[src/rtl/uart_pkg.sv]
// Shared state type and divider/frame helpers for the FIFO-fed UART transmitter.
// The PARITY state exists only when UART_TX_PARITY_EN is defined.
package uart_pkg;

  typedef enum logic [2:0] {
    IDLE   = 3'd0,
    START  = 3'd1,
    DATA   = 3'd2,
`ifdef UART_TX_PARITY_EN
    PARITY = 3'd3,
`endif
    STOP   = 3'd4
  } tx_state_e;

  // Clock cycles per bit, truncated.
  function automatic int uart_div(input int clk_khz, input int bitstream);
    return (clk_khz * 1000) / bitstream;
  endfunction

  function automatic int uart_frame_bits(input int data_amount, input int stop_bits);
`ifdef UART_TX_PARITY_EN
    return 1 + data_amount + 1 + stop_bits;
`else
    return 1 + data_amount + stop_bits;
`endif
  endfunction

endpackage

[src/rtl/uart_fifo.sv]
// Single-clock synchronous FIFO; DEPTH must be a power of two so the pointers wrap naturally.
module uart_fifo #(
  parameter int WIDTH = 8,
  parameter int DEPTH = 4
) (
  input  logic                     clk,
  input  logic                     rst,
  input  logic                     push,
  input  logic                     pop,
  input  logic [WIDTH-1:0]         wdata,
  output logic [WIDTH-1:0]         rdata,
  output logic                     full,
  output logic                     empty,
  output logic [$clog2(DEPTH):0]   level
);

  localparam int AW = $clog2(DEPTH);

  logic [WIDTH-1:0] mem [DEPTH];
  logic [AW-1:0]    wr_ptr;
  logic [AW-1:0]    rd_ptr;
  logic             do_push;
  logic             do_pop;

  assign full    = (level == (AW+1)'(DEPTH));
  assign empty   = (level == '0);
  assign do_push = push && !full;
  assign do_pop  = pop && !empty;
  assign rdata   = mem[rd_ptr];

  // Storage is not reset; the level counter alone defines which entries are valid.
  always_ff @(posedge clk) begin
    if (do_push) mem[wr_ptr] <= wdata;
  end

  always_ff @(posedge clk or posedge rst) begin
    if (rst) begin
      wr_ptr <= '0;
      rd_ptr <= '0;
      level  <= '0;
    end else begin
      if (do_push) wr_ptr <= wr_ptr + 1'b1;
      if (do_pop)  rd_ptr <= rd_ptr + 1'b1;
      if (do_push && !do_pop)      level <= level + 1'b1;
      else if (do_pop && !do_push) level <= level - 1'b1;
    end
  end

endmodule

[src/rtl/uart_tx_fifo.sv]
// UART transmitter fed by a valid/ready FIFO; frames run back-to-back while words are queued.
// Optional parity bit is compiled in with UART_TX_PARITY_EN.
module uart_tx_fifo
  import uart_pkg::*;
#(
  parameter int CLK_kHZ     = 50000,
  parameter int BITSTREAM   = 9600,
  parameter int DATA_AMOUNT = 8,
  parameter int STOP_BITS   = 1,
  parameter int DEPTH       = 4,
  parameter int PARITY_ODD  = 0
) (
  input  logic                     clk_i,
  input  logic                     arst_i,
  input  logic                     valid_i,
  input  logic [DATA_AMOUNT-1:0]   data_i,
  output logic                     ready_o,
  output logic                     busy_o,
  output logic [$clog2(DEPTH):0]   level_o,
  output logic                     tx_o
);

  localparam int DIV = uart_div(CLK_kHZ, BITSTREAM);
  localparam int CW  = (DIV > 1) ? $clog2(DIV) : 1;

  if (DATA_AMOUNT < 5 || DATA_AMOUNT > 9 || STOP_BITS < 1 || STOP_BITS > 2 ||
      DEPTH < 2 || (DEPTH & (DEPTH - 1)) != 0 || PARITY_ODD < 0 || PARITY_ODD > 1 ||
      DIV < 2) begin : g_param_check
    $error("uart_tx_fifo: illegal parameter combination");
  end

  tx_state_e              state;
  tx_state_e              state_next;
  logic [CW-1:0]          baud_cnt;
  logic [3:0]             bit_cnt;
  logic [DATA_AMOUNT-1:0] shift;
  logic [DATA_AMOUNT-1:0] fifo_data;
  logic                   bit_end;
  logic                   last_data;
  logic                   last_stop;
  logic                   push;
  logic                   pop;
  logic                   fifo_full;
  logic                   fifo_empty;
`ifdef UART_TX_PARITY_EN
  logic                   parity_bit;
`endif

  assign ready_o   = !fifo_full;
  assign push      = valid_i && ready_o;
  assign busy_o    = (state != IDLE);
  assign bit_end   = (baud_cnt == CW'(DIV - 1));
  assign last_data = (bit_cnt == 4'(DATA_AMOUNT - 1));
  assign last_stop = (bit_cnt == 4'(STOP_BITS - 1));

  uart_fifo #(
    .WIDTH (DATA_AMOUNT),
    .DEPTH (DEPTH)
  ) u_fifo (
    .clk   (clk_i),
    .rst   (arst_i),
    .push  (push),
    .pop   (pop),
    .wdata (data_i),
    .rdata (fifo_data),
    .full  (fifo_full),
    .empty (fifo_empty),
    .level (level_o)
  );

  // tx_o is decoded from state so an asynchronous reset forces the line high at once.
  always_comb begin
    state_next = state;
    pop        = 1'b0;
    tx_o       = 1'b1;
    case (state)
      IDLE: begin
        if (!fifo_empty) begin
          state_next = START;
          pop        = 1'b1;
        end
      end
      START: begin
        tx_o = 1'b0;
        if (bit_end) state_next = DATA;
      end
      DATA: begin
        tx_o = shift[0];
`ifdef UART_TX_PARITY_EN
        if (bit_end && last_data) state_next = PARITY;
`else
        if (bit_end && last_data) state_next = STOP;
`endif
      end
`ifdef UART_TX_PARITY_EN
      PARITY: begin
        tx_o = parity_bit;
        if (bit_end) state_next = STOP;
      end
`endif
      STOP: begin
        if (bit_end && last_stop) begin
          if (!fifo_empty) begin
            state_next = START;
            pop        = 1'b1;
          end else begin
            state_next = IDLE;
          end
        end
      end
      default: state_next = IDLE;
    endcase
  end

  // Bit counter restarts on every state change, so it indexes data bits and stop bits alike.
  always_ff @(posedge clk_i or posedge arst_i) begin
    if (arst_i) begin
      state    <= IDLE;
      baud_cnt <= '0;
      bit_cnt  <= '0;
      shift    <= '0;
    end else begin
      state <= state_next;
      if (state == IDLE || bit_end) baud_cnt <= '0;
      else                          baud_cnt <= baud_cnt + 1'b1;
      if (state_next != state) bit_cnt <= '0;
      else if (bit_end)        bit_cnt <= bit_cnt + 1'b1;
      if (pop)                          shift <= fifo_data;
      else if (state == DATA && bit_end) shift <= shift >> 1;
    end
  end

`ifdef UART_TX_PARITY_EN
  always_ff @(posedge clk_i or posedge arst_i) begin
    if (arst_i)   parity_bit <= 1'b0;
    else if (pop) parity_bit <= (^fifo_data) ^ (PARITY_ODD != 0);
  end
`endif

endmodule

[config.mk]
export PLATFORM = asap7
export DESIGN_NAME = uart_tx_fifo
export DESIGN_NICKNAME = d
export VERILOG_FILES = /design/src/rtl/uart_pkg.sv /design/src/rtl/uart_fifo.sv /design/src/rtl/uart_tx_fifo.sv
export SDC_FILE = /design/constraint.sdc
export NUM_CORES = 1
export LEC_CHECK = 0
export ABC_CLOCK_PERIOD_IN_PS = 430
export BUFFER_PORTS_ARGS = -buffer_cell BUFx4_ASAP7_75t_R
export CORE_AREA = 1 1 10.1 10.3
export CORNER = BC
export CTS_BUF_LIST = BUFx4_ASAP7_75t_R BUFx8_ASAP7_75t_R BUFx16f_ASAP7_75t_R
export CTS_CLUSTER_SIZE = 40
export DETAILED_ROUTE_END_ITERATION = 7
export DIE_AREA = 0 0 11.1 11.3
export GPL_TIMING_DRIVEN = 0
export PLACE_DENSITY_LB_ADDON = 0.2
export SLEW_MARGIN = 30
export SYNTH_ARGS = -nofsm -noshare
export SYNTH_HDL_FRONTEND = slang
export SYNTH_SLANG_ARGS = --single-unit
export TNS_END_PERCENT = 50
[constraint.sdc]
# times in ps, capacitances in fF
create_clock -name clk_i -period 430 [get_ports clk_i]
set_input_delay 21.5 -clock clk_i [delete_from_list [all_inputs] [get_ports clk_i]]
set_output_delay 21.5 -clock clk_i [all_outputs]
set_load 10 [all_outputs]
# After elaboration in Yosys (flattened, before gate mapping)
# Memory sizes are Yosys's and may differ from the RTL's.
# Cells that the tools add are included.
[classes]
n_addsub = 6
eq_ne = 7
muxes = 19
n_reduce_logical = 20
[ops]
columns = ["cell", "count"]
rows = [
  ["3-bit two-way mux", 6],
  ["8-bit two-way mux", 2],
  ["13-bit by 1-bit adder with 13-bit output, second input constant", 1],
  ["13-bit == test, second input constant", 1],
  ["13-bit two-way mux", 1],
  ["3-bit case mux with 4 select lines", 1],
  ["1-bit logical AND", 8],
  ["4-bit two-way mux", 2],
  ["3-bit == test, second input constant", 2],
  ["3-bit zero test", 2],
  ["2-bit nonzero test", 3],
  ["1-bit two-way mux", 5],
  ["2-bit by 1-bit adder with 2-bit output, second input constant", 2],
  ["4-bit by 1-bit adder with 4-bit output, second input constant", 1],
  ["4-bit by 3-bit == test with 1-bit output, second input constant", 1],
  ["1-bit zero test", 4],
  ["4-bit zero test", 1],
  ["1-bit case mux with 2 select lines", 2],
  ["3-bit by 1-bit adder with 3-bit output, second input constant", 1],
  ["3-bit by 1-bit == test with 1-bit output, second input constant", 1],
  ["3-bit by 2-bit == test with 1-bit output, second input constant", 1],
  ["3-bit inequality test", 1],
  ["3-bit nonzero test", 1],
  ["3-bit by 1-bit subtractor with 3-bit output, second input constant", 1],
  ["1-bit logical OR", 1],
]
[totals]
reg_bits = 35
ram_bits = 32
output_inout_bits = 6
word_cells = 60
memories = 1
[mem_list]
columns = ["name", "depth", "word_bits", "rd", "rd_clocked_by_memory_dff", "wr", "line", "text"]
rows = [
  ["u_fifo.mem", 4, 8, 1, 0, 1, "uart_fifo.sv:19", "logic [WIDTH-1:0] mem [DEPTH];"],
]

# Depth between registers and ports, before layout
# Gate-level depths: netlist of the first run.
[depth]
depth_word = 8
depth_mapped = 8
depth_no_buf = 6

# Hierarchy
# From an unflattened synthesis of the first run, not the netlist that was laid out.
[hier_totals]
hier_cells = 381
hier_area_um2 = 52.211
[modules_own_cells]
columns = ["mod", "instances", "cells_per_inst", "area_per_inst_um2", "seq_area_each_um2"]
rows = [
  ["uart_fifo", 1, 214, 27.979, 11.985],
  ["uart_tx_fifo", 1, 167, 24.232, 10.614],
]

# Worst setup path after synthesis of the first run
# No wires, ideal clock.
[synth_path]
kind = "reg2reg"
startpoint = "register u_fifo.level[2]"
endpoint = "memory u_fifo.mem[0][6]"
setup_ps = 7.9
arrival_ps = 253.5
setup_slack_ps = 168.6
path_stages_with_launch = 9
period_less_slack_ps = 261.4
cell_sequence = "DFFASRHQNx1 > INVx1 > NAND2x1 > AND2x2 > AND3x1 > BUFx2 > BUFx2 > NOR2x1 > AO21x1"
[synth_via]
elab_chain_len = 6
[synth_lines]
columns = ["element", "line", "text"]
rows = [
  ["from (decl)", "uart_fifo.sv:14", "output logic [$clog2(DEPTH):0] level"],
  ["from (signal assigned)", "uart_fifo.sv:44", "if (do_push && !do_pop) level <= level + 1'b1;"],
  ["from (signal assigned)", "uart_fifo.sv:45", "else if (do_pop && !do_push) level <= level - 1'b1;"],
  ["3-bit == test (*)", "uart_fifo.sv:25", "assign full = (level == (AW+1)'(DEPTH));"],
  ["1-bit zero test (*)", "uart_tx_fifo.sv:49", "assign ready_o = !fifo_full;"],
  ["named net ready_o", "uart_tx_fifo.sv:17", "output logic ready_o,"],
  ["1-bit logical AND", "uart_tx_fifo.sv:50", "assign push = valid_i && ready_o;"],
  ["1-bit logical AND (*)", "uart_fifo.sv:27", "assign do_push = push && !full;"],
  ["1-bit two-way mux (*)", "uart_fifo.sv:33", "if (do_push) mem[wr_ptr] <= wdata;"],
  ["1-bit two-way mux (implied by the code) (*)", "uart_fifo.sv:33", ""],
  ["to (decl)", "uart_fifo.sv:19", ""],
]
# The timed path passes the listed nets; every way through them passes the cells marked *.

# Final worst setup path of the first run
[layout_path]
startpoint = "register baud_cnt[0]"
endpoint = "register shift[3]"
[layout_via]
elab_chain_len = 5
[layout_lines]
columns = ["element", "line", "text"]
rows = [
  ["from (decl)", "uart_tx_fifo.sv:34", "logic [CW-1:0] baud_cnt;"],
  ["from (signal assigned)", "uart_tx_fifo.sv:125", "else baud_cnt <= baud_cnt + 1'b1;"],
  ["13-bit == test (*)", "uart_tx_fifo.sv:52", "assign bit_end = (baud_cnt == CW'(DIV - 1));"],
  ["1-bit logical AND", "uart_tx_fifo.sv:102", "if (bit_end && last_stop) begin"],
  ["1-bit two-way mux", "uart_tx_fifo.sv:102", ""],
  ["1-bit case mux with 2 select lines", "uart_tx_fifo.sv:76", "case (state)"],
  ["8-bit two-way mux or 2-bit nonzero test (tied branches)", "-", ""],
  ["to (signal assigned)", "uart_tx_fifo.sv:128", "if (pop) shift <= fifo_data;"],
  ["to (signal assigned)", "uart_tx_fifo.sv:129", "else if (state == DATA && bit_end) shift <= shift >> 1;"],
  ["to (decl)", "uart_tx_fifo.sv:36", "logic [DATA_AMOUNT-1:0] shift;"],
]
# Every way passes the cells marked *; elsewhere a longest branch is shown, timed or not.
# A chain may end at the register's enable or synchronous reset.

==> results of run 1 <==
final cells by class:
cell class                 count  area (um^2)
sequential                    67         22.6
tie                           35         1.53
clock inverter                 5        0.671
tap                           68         1.98
clock buffer                  11         1.56
multi-input combinational    216         21.9
timing repair buffer          27         2.58
inverter                      40         1.75
fill                         436         27.4
buffer                        16         1.28
placed cells by master, fill, tap and decap left out, types with 3 or more instances in the layout:
| master | netlist | final |
|---|---|---|
| OA21x2 | 9 | 9 |
| AND3x1 | 19 | 19 |
| AO21x1 | 34 | 34 |
| XOR2x2 | 6 | 6 |
| DFFASRHQNx1 | 35 | 35 |
| XNOR2x2 | 7 | 7 |
| NAND2x1 | 31 | 31 |
| DFFHQNx1 | 32 | 32 |
| AND2x2 | 10 | 10 |
| BUFx2 | 14 | 23 |
| OAI21x1 | 6 | 6 |
| OR2x2 | 6 | 6 |
| AO221x2 | 4 | 4 |
| BUFx6f | 1 | 3 |
| TIEHIx1 | 1 | 35 |
| BUFx4 | 0 | 25 |
| OR5x1 | 3 | 3 |
| INVx1 | 40 | 40 |
| AO221x1 | 3 | 3 |
| OR3x1 | 14 | 14 |
| NOR2x1 | 35 | 35 |
| OA211x2 | 16 | 16 |
| NOR2x2 | 3 | 3 |
sequential cells by signal (all words and copies together), names as in the netlist:
name / count
shift: 8
u_fifo.level: 3
baud_cnt: 13
bit_cnt: 4
state: 3
u_fifo.wr_ptr: 2
u_fifo.mem: 32
u_fifo.rd_ptr: 2
path summary, 6_finish.rpt:
path	to	depth (start not counted)	slack [ps]
max in group asynchronous	u_fifo.rd_ptr[1]	4	379
hold reg to reg	u_fifo.level[2]	1	43
setup / recovery	shift[3]	7	175
hold / removal	baud_cnt[9]	3	4
setup reg to reg	shift[3]	7	175
min in group clk_i	u_fifo.mem[3][2]	3	5
metrics by stage:
step                      hold slack [ps]  cells
final                                3.91    485
after global placement               41.9    458
after floorplan                      25.1    374
after detailed placement             42.4    458
after global routing                 3.38    485
after CTS                            5.28    482
worst min-delay path: stages:
cell and delay, ps:
BUFx2 10, BUFx4 17, INVx1 26
power by group:
group          switching [mW]  leakage (nW)  internal (mW)  total [mW]
clock                  0.0975          1.69         0.0999       0.197
sequential             0.0548          8.93          0.323       0.377
combinational           0.134          20.7          0.151       0.285
total                   0.286          31.4          0.573       0.860
per-layer routing:
layer  vias to the layer above  part of all wire [%]
M1                        1236                     -
M2                        1656                    38
M3                         116                    53
M4                          16                   6.5
M5                           0                   1.8
M6                           0                     0
M7                           -                     0
what timing repair did:
action | 4_1_cts | 5_1_grt
setup buffers | 0 | 0
endpoints found under the hold margin | 32 | 8
hold buffers | 8 | 1
cells by family (layout without fill, tap and decap cells):
family,after synthesis,in the layout,synth area share [%]
AND/OR/NAND/NOR,125,125,23.9
AO/OA/AOI/OAI,77,77,17.4
flip-flops,67,67,47.5
buffers and inverters,56,99,6.38
XOR/XNOR,14,14,4.75
other,1,35,0.0920
==> impl_metrics.yaml, run 1 <==
placed_design:
  io_buffers: 16
  place_ws_ps: 177
  place.gp.congestion: 0.514
  place_hpwl_um: 543
  placed_area_um2: 52.7
sta:
  worstMarginPinSlew_ps: 64.9
  finalHoldViolations: 0
  rsz0062_at_grt: "false"
  fin_skew_ps: 3.73
  fin_crit_sh_pct: 59.3
  slew_headroom_pct: 79.7
  layout_min_cycle_time_ps: 255
  tns_ps: 0
  final_max_slew_viol_count: 0
  setup_viol: 0
  worst_slack_ps: 175
  fmax_mhz: 3920
synthesis:
  synth_top_area_share_pct: 27.9
  ys_seq_area_share_pct: 47.5
  ys_async_sr_fraction_pct: 52.2
  yosys_warnings: 1
  syn_avg_cell_area_um2: 0.140
  synth_cell_types: 31
  ys_top_cells_by_count: "INVx1 (40), DFFASRHQNx1 (35), NOR2x1 (35), AO21x1 (34), DFFHQNx1 (32)"
  synth_area_leaders: "DFFASRHQNx1 (28%), DFFHQNx1 (20%), NOR2x1 (6.4%), AO21x1 (6.3%), NAND2x1 (5.7%)"
  ys.flop_type: "DFFASRHQNx1"
  synth-seq-cells: 67
  synth.most_common_cell: "INVx1"
  synth_top_cell_by_area: "DFFASRHQNx1"
  synth_cells: 340
  syn-cell-area_um2: 47.6
clocking:
  cts_tree: "done"
  numCtsBuffers: 9
  clock_sinks: 67
  cts-resized-gates: 0
  cts_max_level: 3
  clock_latency_ps: 47
  clk_path_buf_depth: 2
  cts_root_buf: "BUFx4"
  clkTransAtPathRegs_ps: 19
global_route:
  grt_first_pass_wirelength_um: 1240
  track_usage_pct: 7.64
  grt_max_degree: 36
  grt.busiest_layer: "M3"
  use_m4_pct: 1.87
  m2_usage_pct: 16.2
  m3_usage_pct: 16.8
  overflow: 0
  grt_pass1_vias: 2911
cells_and_area:
  final_core_util_pct: 67.1
  nets: 423
  syn2layout_area_growth_pct: 17.4
  stdcell_area_um2: 55.8
  diodes: 0
  drive_gt1_share_pct: 29.7
die:
  initial_core_util_pct: 57.1
  die_area_um2: 125
  die_w_um: 11.1
  core-area_um2: 83.3
  die_h_um: 11.3
  ios: 17
  row_count: 34
route:
  via_count: 3024
  first_pass_iters: 4
  route.m4.wl_um: 48
  antenna_left: 0
  post_drt_wl_per_cell_um: 1.51
  m2Wirelength_um: 278
  remaining_drc_errors: 0
  finalWirelength_um: 733
  viasPerCell: 6.24
  dr_wl_m3_um: 392
  drt_iter0_drc: 87
critical_path:
  critPathLaunch: "baud_cnt[0]"
  cp-start-kind: "register"
  r2r-start: "baud_cnt[0]"
  slowest_delay_ps: 55
  crit_arrival_ps: 289
  crit_chain: "OR3x1 -> OR5x2 -> OA31x2 -> NOR2x2 -> BUFx4f -> OA21x2 -> AO221x2"
  path_class: "reg -> reg"
  path_delay_family: "simple AND/OR/NAND/NOR gates"
  cp_max_fo: 10
  crit_required_ps: 463
  critical_path_buf_inv_count: 1
  endpoint_kind: "register"
  crit_slowest_cell: "DFFASRHQNx1"
power:
  ir_drop_uv: 4020
  p_total_mw: 0.860
  leakage_nw: 31.4
  power_density_nw_per_um2: 15400
flow_run:
  cap_violations: 0
min_path:
  hold_class: "in -> async"
run_status:
  status: "finished clean"
No activity file was read; power rests on OpenSTA's default activity.
==> inputs of run 2 (changes only) <==
--- a/config.mk
+++ b/config.mk
@@ -5,7 +5,7 @@
 export SDC_FILE = /design/constraint.sdc
 export NUM_CORES = 1
 export LEC_CHECK = 0
-export ABC_CLOCK_PERIOD_IN_PS = 430
+export ABC_CLOCK_PERIOD_IN_PS = 250
 export BUFFER_PORTS_ARGS = -buffer_cell BUFx4_ASAP7_75t_R
 export CORE_AREA = 1 1 10.1 10.3
 export CORNER = BC
==> constraint.sdc (replaced) <==
# times in ps, capacitances in fF
create_clock -name clk_i -period 250 [get_ports clk_i]
set_input_delay 12.5 -clock clk_i [delete_from_list [all_inputs] [get_ports clk_i]]
set_output_delay 12.5 -clock clk_i [all_outputs]
set_load 10 [all_outputs]
==> impl_metrics.yaml, run 2 (same netlist as run 1, synthesis figures left out) <==
run_status:
  status: "finished clean"
die:
  row_count: 34
  die_area_um2: 125
  core-area_um2: 83.3
  die_h_um: 11.3
  ios: 17
  die_w_um: 11.1
  initial_core_util_pct: 57.1
sta:
  hold_slack_ps: 5.64
  worstMarginPinSlew_ps: 84.9
  fin_crit_sh_pct: 97.8
  rsz0062_at_grt: "false"
  layout_min_cycle_time_ps: 245
  fmax_mhz: 4090
  finalHoldViolations: 0
  tns_ps: 0
  slew_headroom_pct: 73.5
  fin_skew_ps: 4.05
  setup_viol: 0
  final_max_slew_viol_count: 0
placed_design:
  placed_area_um2: 52.7
  place_hpwl_um: 549
  place.gp.congestion: 0.520
  io_buffers: 16
critical_path:
  slowest_delay_ps: 49
  rr_endpoint: "shift[2]"
  r2r_slack_ps: 5
  path_delay_family: "simple AND/OR/NAND/NOR gates"
  crit_chain: "OR3x1 -> OR5x2 -> OA31x2 -> NOR2x2 -> BUFx6f -> OA21x2 -> AO221x2"
  path_class: "reg -> reg"
  r2r_cells: 7
  r2r-start: "baud_cnt[1]"
  crit_arrival_ps: 278
  cp_max_fo: 10
  crit_slowest_cell: "OR5x2"
  endpoint_kind: "register"
  critical_path_buf_inv_count: 1
  cp-start-kind: "register"
  crit_required_ps: 283
route:
  drt_iter0_drc: 87
  post_drt_wl_per_cell_um: 1.58
  antenna_left: 0
  viasPerCell: 6.37
  via_count: 3187
  remaining_drc_errors: 0
  first_pass_iters: 4
  finalWirelength_um: 790
cells_and_area:
  nets: 438
  syn2layout_area_growth_pct: 19.1
  diodes: 0
  largest_register: "u_fifo.mem"
  largest_reg_flops: 32
  reg_top3: "u_fifo.mem x32, baud_cnt x13, shift x8"
  drive_gt1_share_pct: 32.4
  final_cell_mix: "INVx1 (40), NOR2x1 (35), DFFASRHQNx1 (35), TIEHIx1 (35), AO21x1 (34)"
  final_common_cell: "INVx1"
  stdcell_area_um2: 56.7
power:
  ir_drop_uv: 5180
  leakage_nw: 32.6
  power_density_nw_per_um2: 25600
min_path:
  hold_class: "in -> reg"
  hold_path_depth: 4
  min_from: "valid_i"
  holdPathEnd: "u_fifo.level[1]"
clocking:
  clock_sinks: 67
  numCtsBuffers: 9
  clock_latency_ps: 47
  clkTransAtPathRegs_ps: 18
  cts_max_level: 3
  cts_tree: "done"
  cts_root_buf: "BUFx4"
  clk_path_buf_depth: 2
global_route:
  grt_pass1_vias: 2937
  grt_first_pass_wirelength_um: 1330
  grt_max_degree: 36
  overflow: 0
  track_usage_pct: 8.38
flow_run:
  cap_violations: 0
-- run 2: cell types whose count changed in the layout (fill, tap and decap cells not counted) --
| cell | previous run | this run |
|---|---|---|
| INVx5 | 2 | 1 |
| BUFx16f | 2 | 1 |
| BUFx2 | 23 | 32 |
| NAND2x1 | 31 | 30 |
| BUFx4f | 1 | 0 |
| CKINVDCx5p33 | 1 | 0 |
| INVx6 | 0 | 1 |
| BUFx6f | 3 | 4 |
| NAND2x2 | 0 | 1 |
| INVx3 | 2 | 3 |
| BUFx4 | 25 | 26 |
| BUFx3 | 0 | 6 |
-- run 2: how the worst max path moves through the flow --
stage,startpoint,end,depth (start not counted)
after floorplan,u_fifo.level[2],u_fifo.mem[0][6],8
after global placement,baud_cnt[0],shift[2],7
after detailed placement,baud_cnt[0],shift[2],7
after CTS,baud_cnt[1],shift[1],7
after global routing,baud_cnt[1],shift[1],7
final,baud_cnt[1],shift[2],7
-- run 2: metrics by stage --
stage / util, % / instances / worst slack [ps] / power, mW
after floorplan: - / 374 / 3.68 / 1.09
after global placement: 63.3 / 458 / -5.00 / 1.15
after global routing: 68.0 / 500 / 0.704 / 1.50
final: 68.0 / 500 / 5.49 / 1.45
after detailed placement: 63.3 / 458 / -5.37 / 1.15
after CTS: 67.2 / 493 / 2.28 / 1.45
-- run 2: routing by layer --
| metal | GRT usage (%) | routed length (um) | part of all wire (%) | up-vias |
|---|---|---|---|---|
| M1 | - | - | - | 1266 |
| M2 | 17.7 | 299 | 38 | 1757 |
| M3 | 18.1 | 419 | 53 | 142 |
| M4 | 2.42 | 55 | 7.0 | 22 |
| M5 | 2.53 | 14 | 1.8 | 0 |
| M6 | 0 | 0 | 0 | 0 |
| M7 | 0 | 0 | 0 | - |
-- run 2: area by class of cell --
type | count | area, um^2
repair buffers | 42 | 3.76
inverters | 40 | 1.75
flip-flops and latches | 67 | 22.6
fillers | 467 | 26.6
multi-input cells | 216 | 21.9
tie cells | 35 | 1.53
clock inverters | 5 | 0.437
clock buffers | 11 | 1.34
well taps | 68 | 1.98
plain buffers | 16 | 1.31
-- run 2: power breakdown --
part / internal (mW) / total, mW / switching, mW
logic: 0.262 / 0.497 / 0.234
registers: 0.555 / 0.651 / 0.0954
clock network: 0.144 / 0.304 / 0.160
-- run 2: repair_timing --
item,4_1_cts,5_1_grt
resized for setup,0,1
endpoints found under the setup margin,4,5
setup buffers,3,3
hold buffers,16,2
pin swaps,0,1
endpoints found under the hold margin,32,13
-- run 2: worst register-to-register path, delay by kind of cell (launching register included) --
family | cells | stage delay (ps)
DFF | 1 | 48
buffers and inverters | 1 | 21
AOI/OAI and AO/OA | 3 | 64
and+or+nand+nor | 3 | 99
==> inputs of run 3 (changes only) <==
==> constraint.sdc (replaced) <==
# times in ps, capacitances in fF
create_clock -name clk_i -period 250 [get_ports clk_i]
set_input_delay 62.5 -clock clk_i [delete_from_list [all_inputs] [get_ports clk_i]]
set_output_delay 62.5 -clock clk_i [all_outputs]
set_load 10 [all_outputs]
==> impl_metrics.yaml, run 3 (same netlist as run 1, synthesis figures left out) <==
min_path:
  holdPathEnd: "u_fifo.mem[0][6]"
  hold_class: "in -> reg"
  min_from: "data_i[6]"
  hold_path_depth: 2
critical_path:
  r2r_slack_ps: 7
  r2r_cells: 6
  cp_max_fo: 5
  rr_endpoint: "baud_cnt[11]"
  r2r-start: "baud_cnt[4]"
  endpoint_kind: "register"
  crit_arrival_ps: 276
  crit_required_ps: 283
  path_class: "reg -> reg"
  cp-start-kind: "register"
placed_design:
  place_ws_ps: -5.37
  dp.cells: 458
  place.gp.congestion: 0.520
  place_hpwl_um: 549
  io_buffers: 16
route:
  drt_iter0_drc: 36
  via_count: 3149
  route.m4.wl_um: 53
  finalWirelength_um: 789
  remaining_drc_errors: 0
  first_pass_iters: 3
  viasPerCell: 6.51
  m2Wirelength_um: 297
  antenna_left: 0
  post_drt_wl_per_cell_um: 1.63
  dr_wl_m3_um: 422
die:
  row_count: 34
  die_area_um2: 125
  die_w_um: 11.1
  ios: 17
  initial_core_util_pct: 57.1
  die_h_um: 11.3
  core-area_um2: 83.3
cells_and_area:
  fin_cells: 484
  nets: 422
  multi_input_area_um2: 22.0
  largest_reg_flops: 32
  drive_gt1_share_pct: 30.0
  syn2layout_area_growth_pct: 17.0
  final_common_cell: "INVx1"
  reg_top3: "u_fifo.mem x32, baud_cnt x13, shift x8"
  largest_register: "u_fifo.mem"
  seq_area_um2: 22.6
  fill_cells: 466
  final_cell_mix: "INVx1 (40), NOR2x1 (35), DFFASRHQNx1 (35), TIEHIx1 (35), AO21x1 (34)"
  diodes: 0
power:
  leakage_nw: 32.3
  power.switching_mw: 0.489
  p_total_mw: 1.45
  ir_drop_uv: 5760
  power_density_nw_per_um2: 26000
  netSwitchingFraction_pct: 33.8
  power.share.sequential_pct: 45.0
  p_comb_share_pct: 34.0
  internal_power_mw: 0.957
  power.clock.fraction_pct: 21.0
global_route:
  track_usage_pct: 8.33
  overflow: 0
  grt_max_degree: 36
  grt_pass1_vias: 2879
  grt_first_pass_wirelength_um: 1320
sta:
  fin_crit_sh_pct: 97.2
  worstMarginPinSlew_ps: 85.2
  setup_viol: 0
  rsz0062_at_grt: "false"
  fin_skew_ps: 3.82
  layout_min_cycle_time_ps: 243
  fmax_mhz: 4120
  slew_headroom_pct: 73.4
  final_max_slew_viol_count: 0
  finalHoldViolations: 0
  tns_ps: 0
  worst_slack_ps: 7.09
clocking:
  clkTransAtPathRegs_ps: 19
  clock_sinks: 67
  cts_root_buf: "BUFx4"
  cts_tree: "done"
  cts_max_level: 3
  numCtsBuffers: 9
  clock_latency_ps: 47
  clk_path_buf_depth: 2
run_status:
  status: "finished clean"
flow_run:
  cap_violations: 0
-- run 3: cell count changes in the layout (fill, tap and decap cells not counted) --
cell,change
BUFx2,-20
BUFx3,+3
BUFx4f,+2
BUFx4,-1
NAND2x1,-1
NAND2x2,+1
-- run 3: worst max path at each step --
stage                     from               end  depth (start not counted)
6_report           baud_cnt[4]      baud_cnt[11]                          6
5_1_grt               state[0]            busy_o                          5
4_1_cts            baud_cnt[1]          shift[1]                          7
3_5_place_dp       baud_cnt[0]          shift[2]                          7
3_3_place_gp       baud_cnt[0]          shift[2]                          7
2_1_floorplan  u_fifo.level[2]  u_fifo.mem[0][6]                          8
-- run 3: stage by stage --
| step | hold slack (ps) | instance area [um^2] | util [%] |
|---|---|---|---|
| after floorplan | 40.5 | 49.1 | - |
| after global placement | 42.4 | 52.7 | 63.3 |
| after detailed placement | 42.2 | 52.7 | 63.3 |
| after CTS | 33.9 | 54.9 | 66.0 |
| after global routing | 31.5 | 55.7 | 66.8 |
| final | 34.1 | 55.7 | 66.8 |
-- run 3: metal layers --
metal  track usage, %  part of all wire [%]  vias up
M7                  0                     0        -
M2               17.7                    38     1755
M4               2.39                   6.7       22
M6                  0                     0        0
M3               17.9                    53      138
M5               2.53                   1.9        0
M1                  -                     -     1234
-- run 3: worst max-delay path: stages (launching register included) --
cell	delay, ps
DFFASRHQNx1	50
OR5x1	48
OR4x1	38
OR3x1	29
OR2x2	24
XOR2x2	25
AND2x2	14
-- run 3: what timing repair did --
| item | CTS | global route |
|---|---|---|
| hold buffers | 0 | 0 |
| setup endpoints to repair | 5 | 6 |
| pin swaps | 0 | 1 |
| gates resized for setup | 3 | 1 |
| hold endpoints to repair | 0 | 0 |
| setup buffers | 4 | 4 |
-- run 3: power by group through the flow --
| stage | registers (mW) | clock network, mW | logic [mW] |
|---|---|---|---|
| after floorplan | 0.656 | 0 | 0.430 |
| after global placement | 0.662 | 0 | 0.485 |
| after detailed placement | 0.663 | 0 | 0.488 |
| after CTS | 0.651 | 0.307 | 0.490 |
| after global routing | 0.658 | 0.320 | 0.513 |
| final | 0.651 | 0.304 | 0.491 |
-- run 3: cell type report --
class / count / area share [%]
sequential: 67 / 40.6
inverter: 40 / 3.14
buffer: 16 / 2.36
clock buffer: 11 / 2.41
clock inverter: 5 / 0.786
multi-input combinational: 216 / 39.5
tap: 68 / 3.56
timing repair buffer: 26 / 4.85
tie: 35 / 2.75
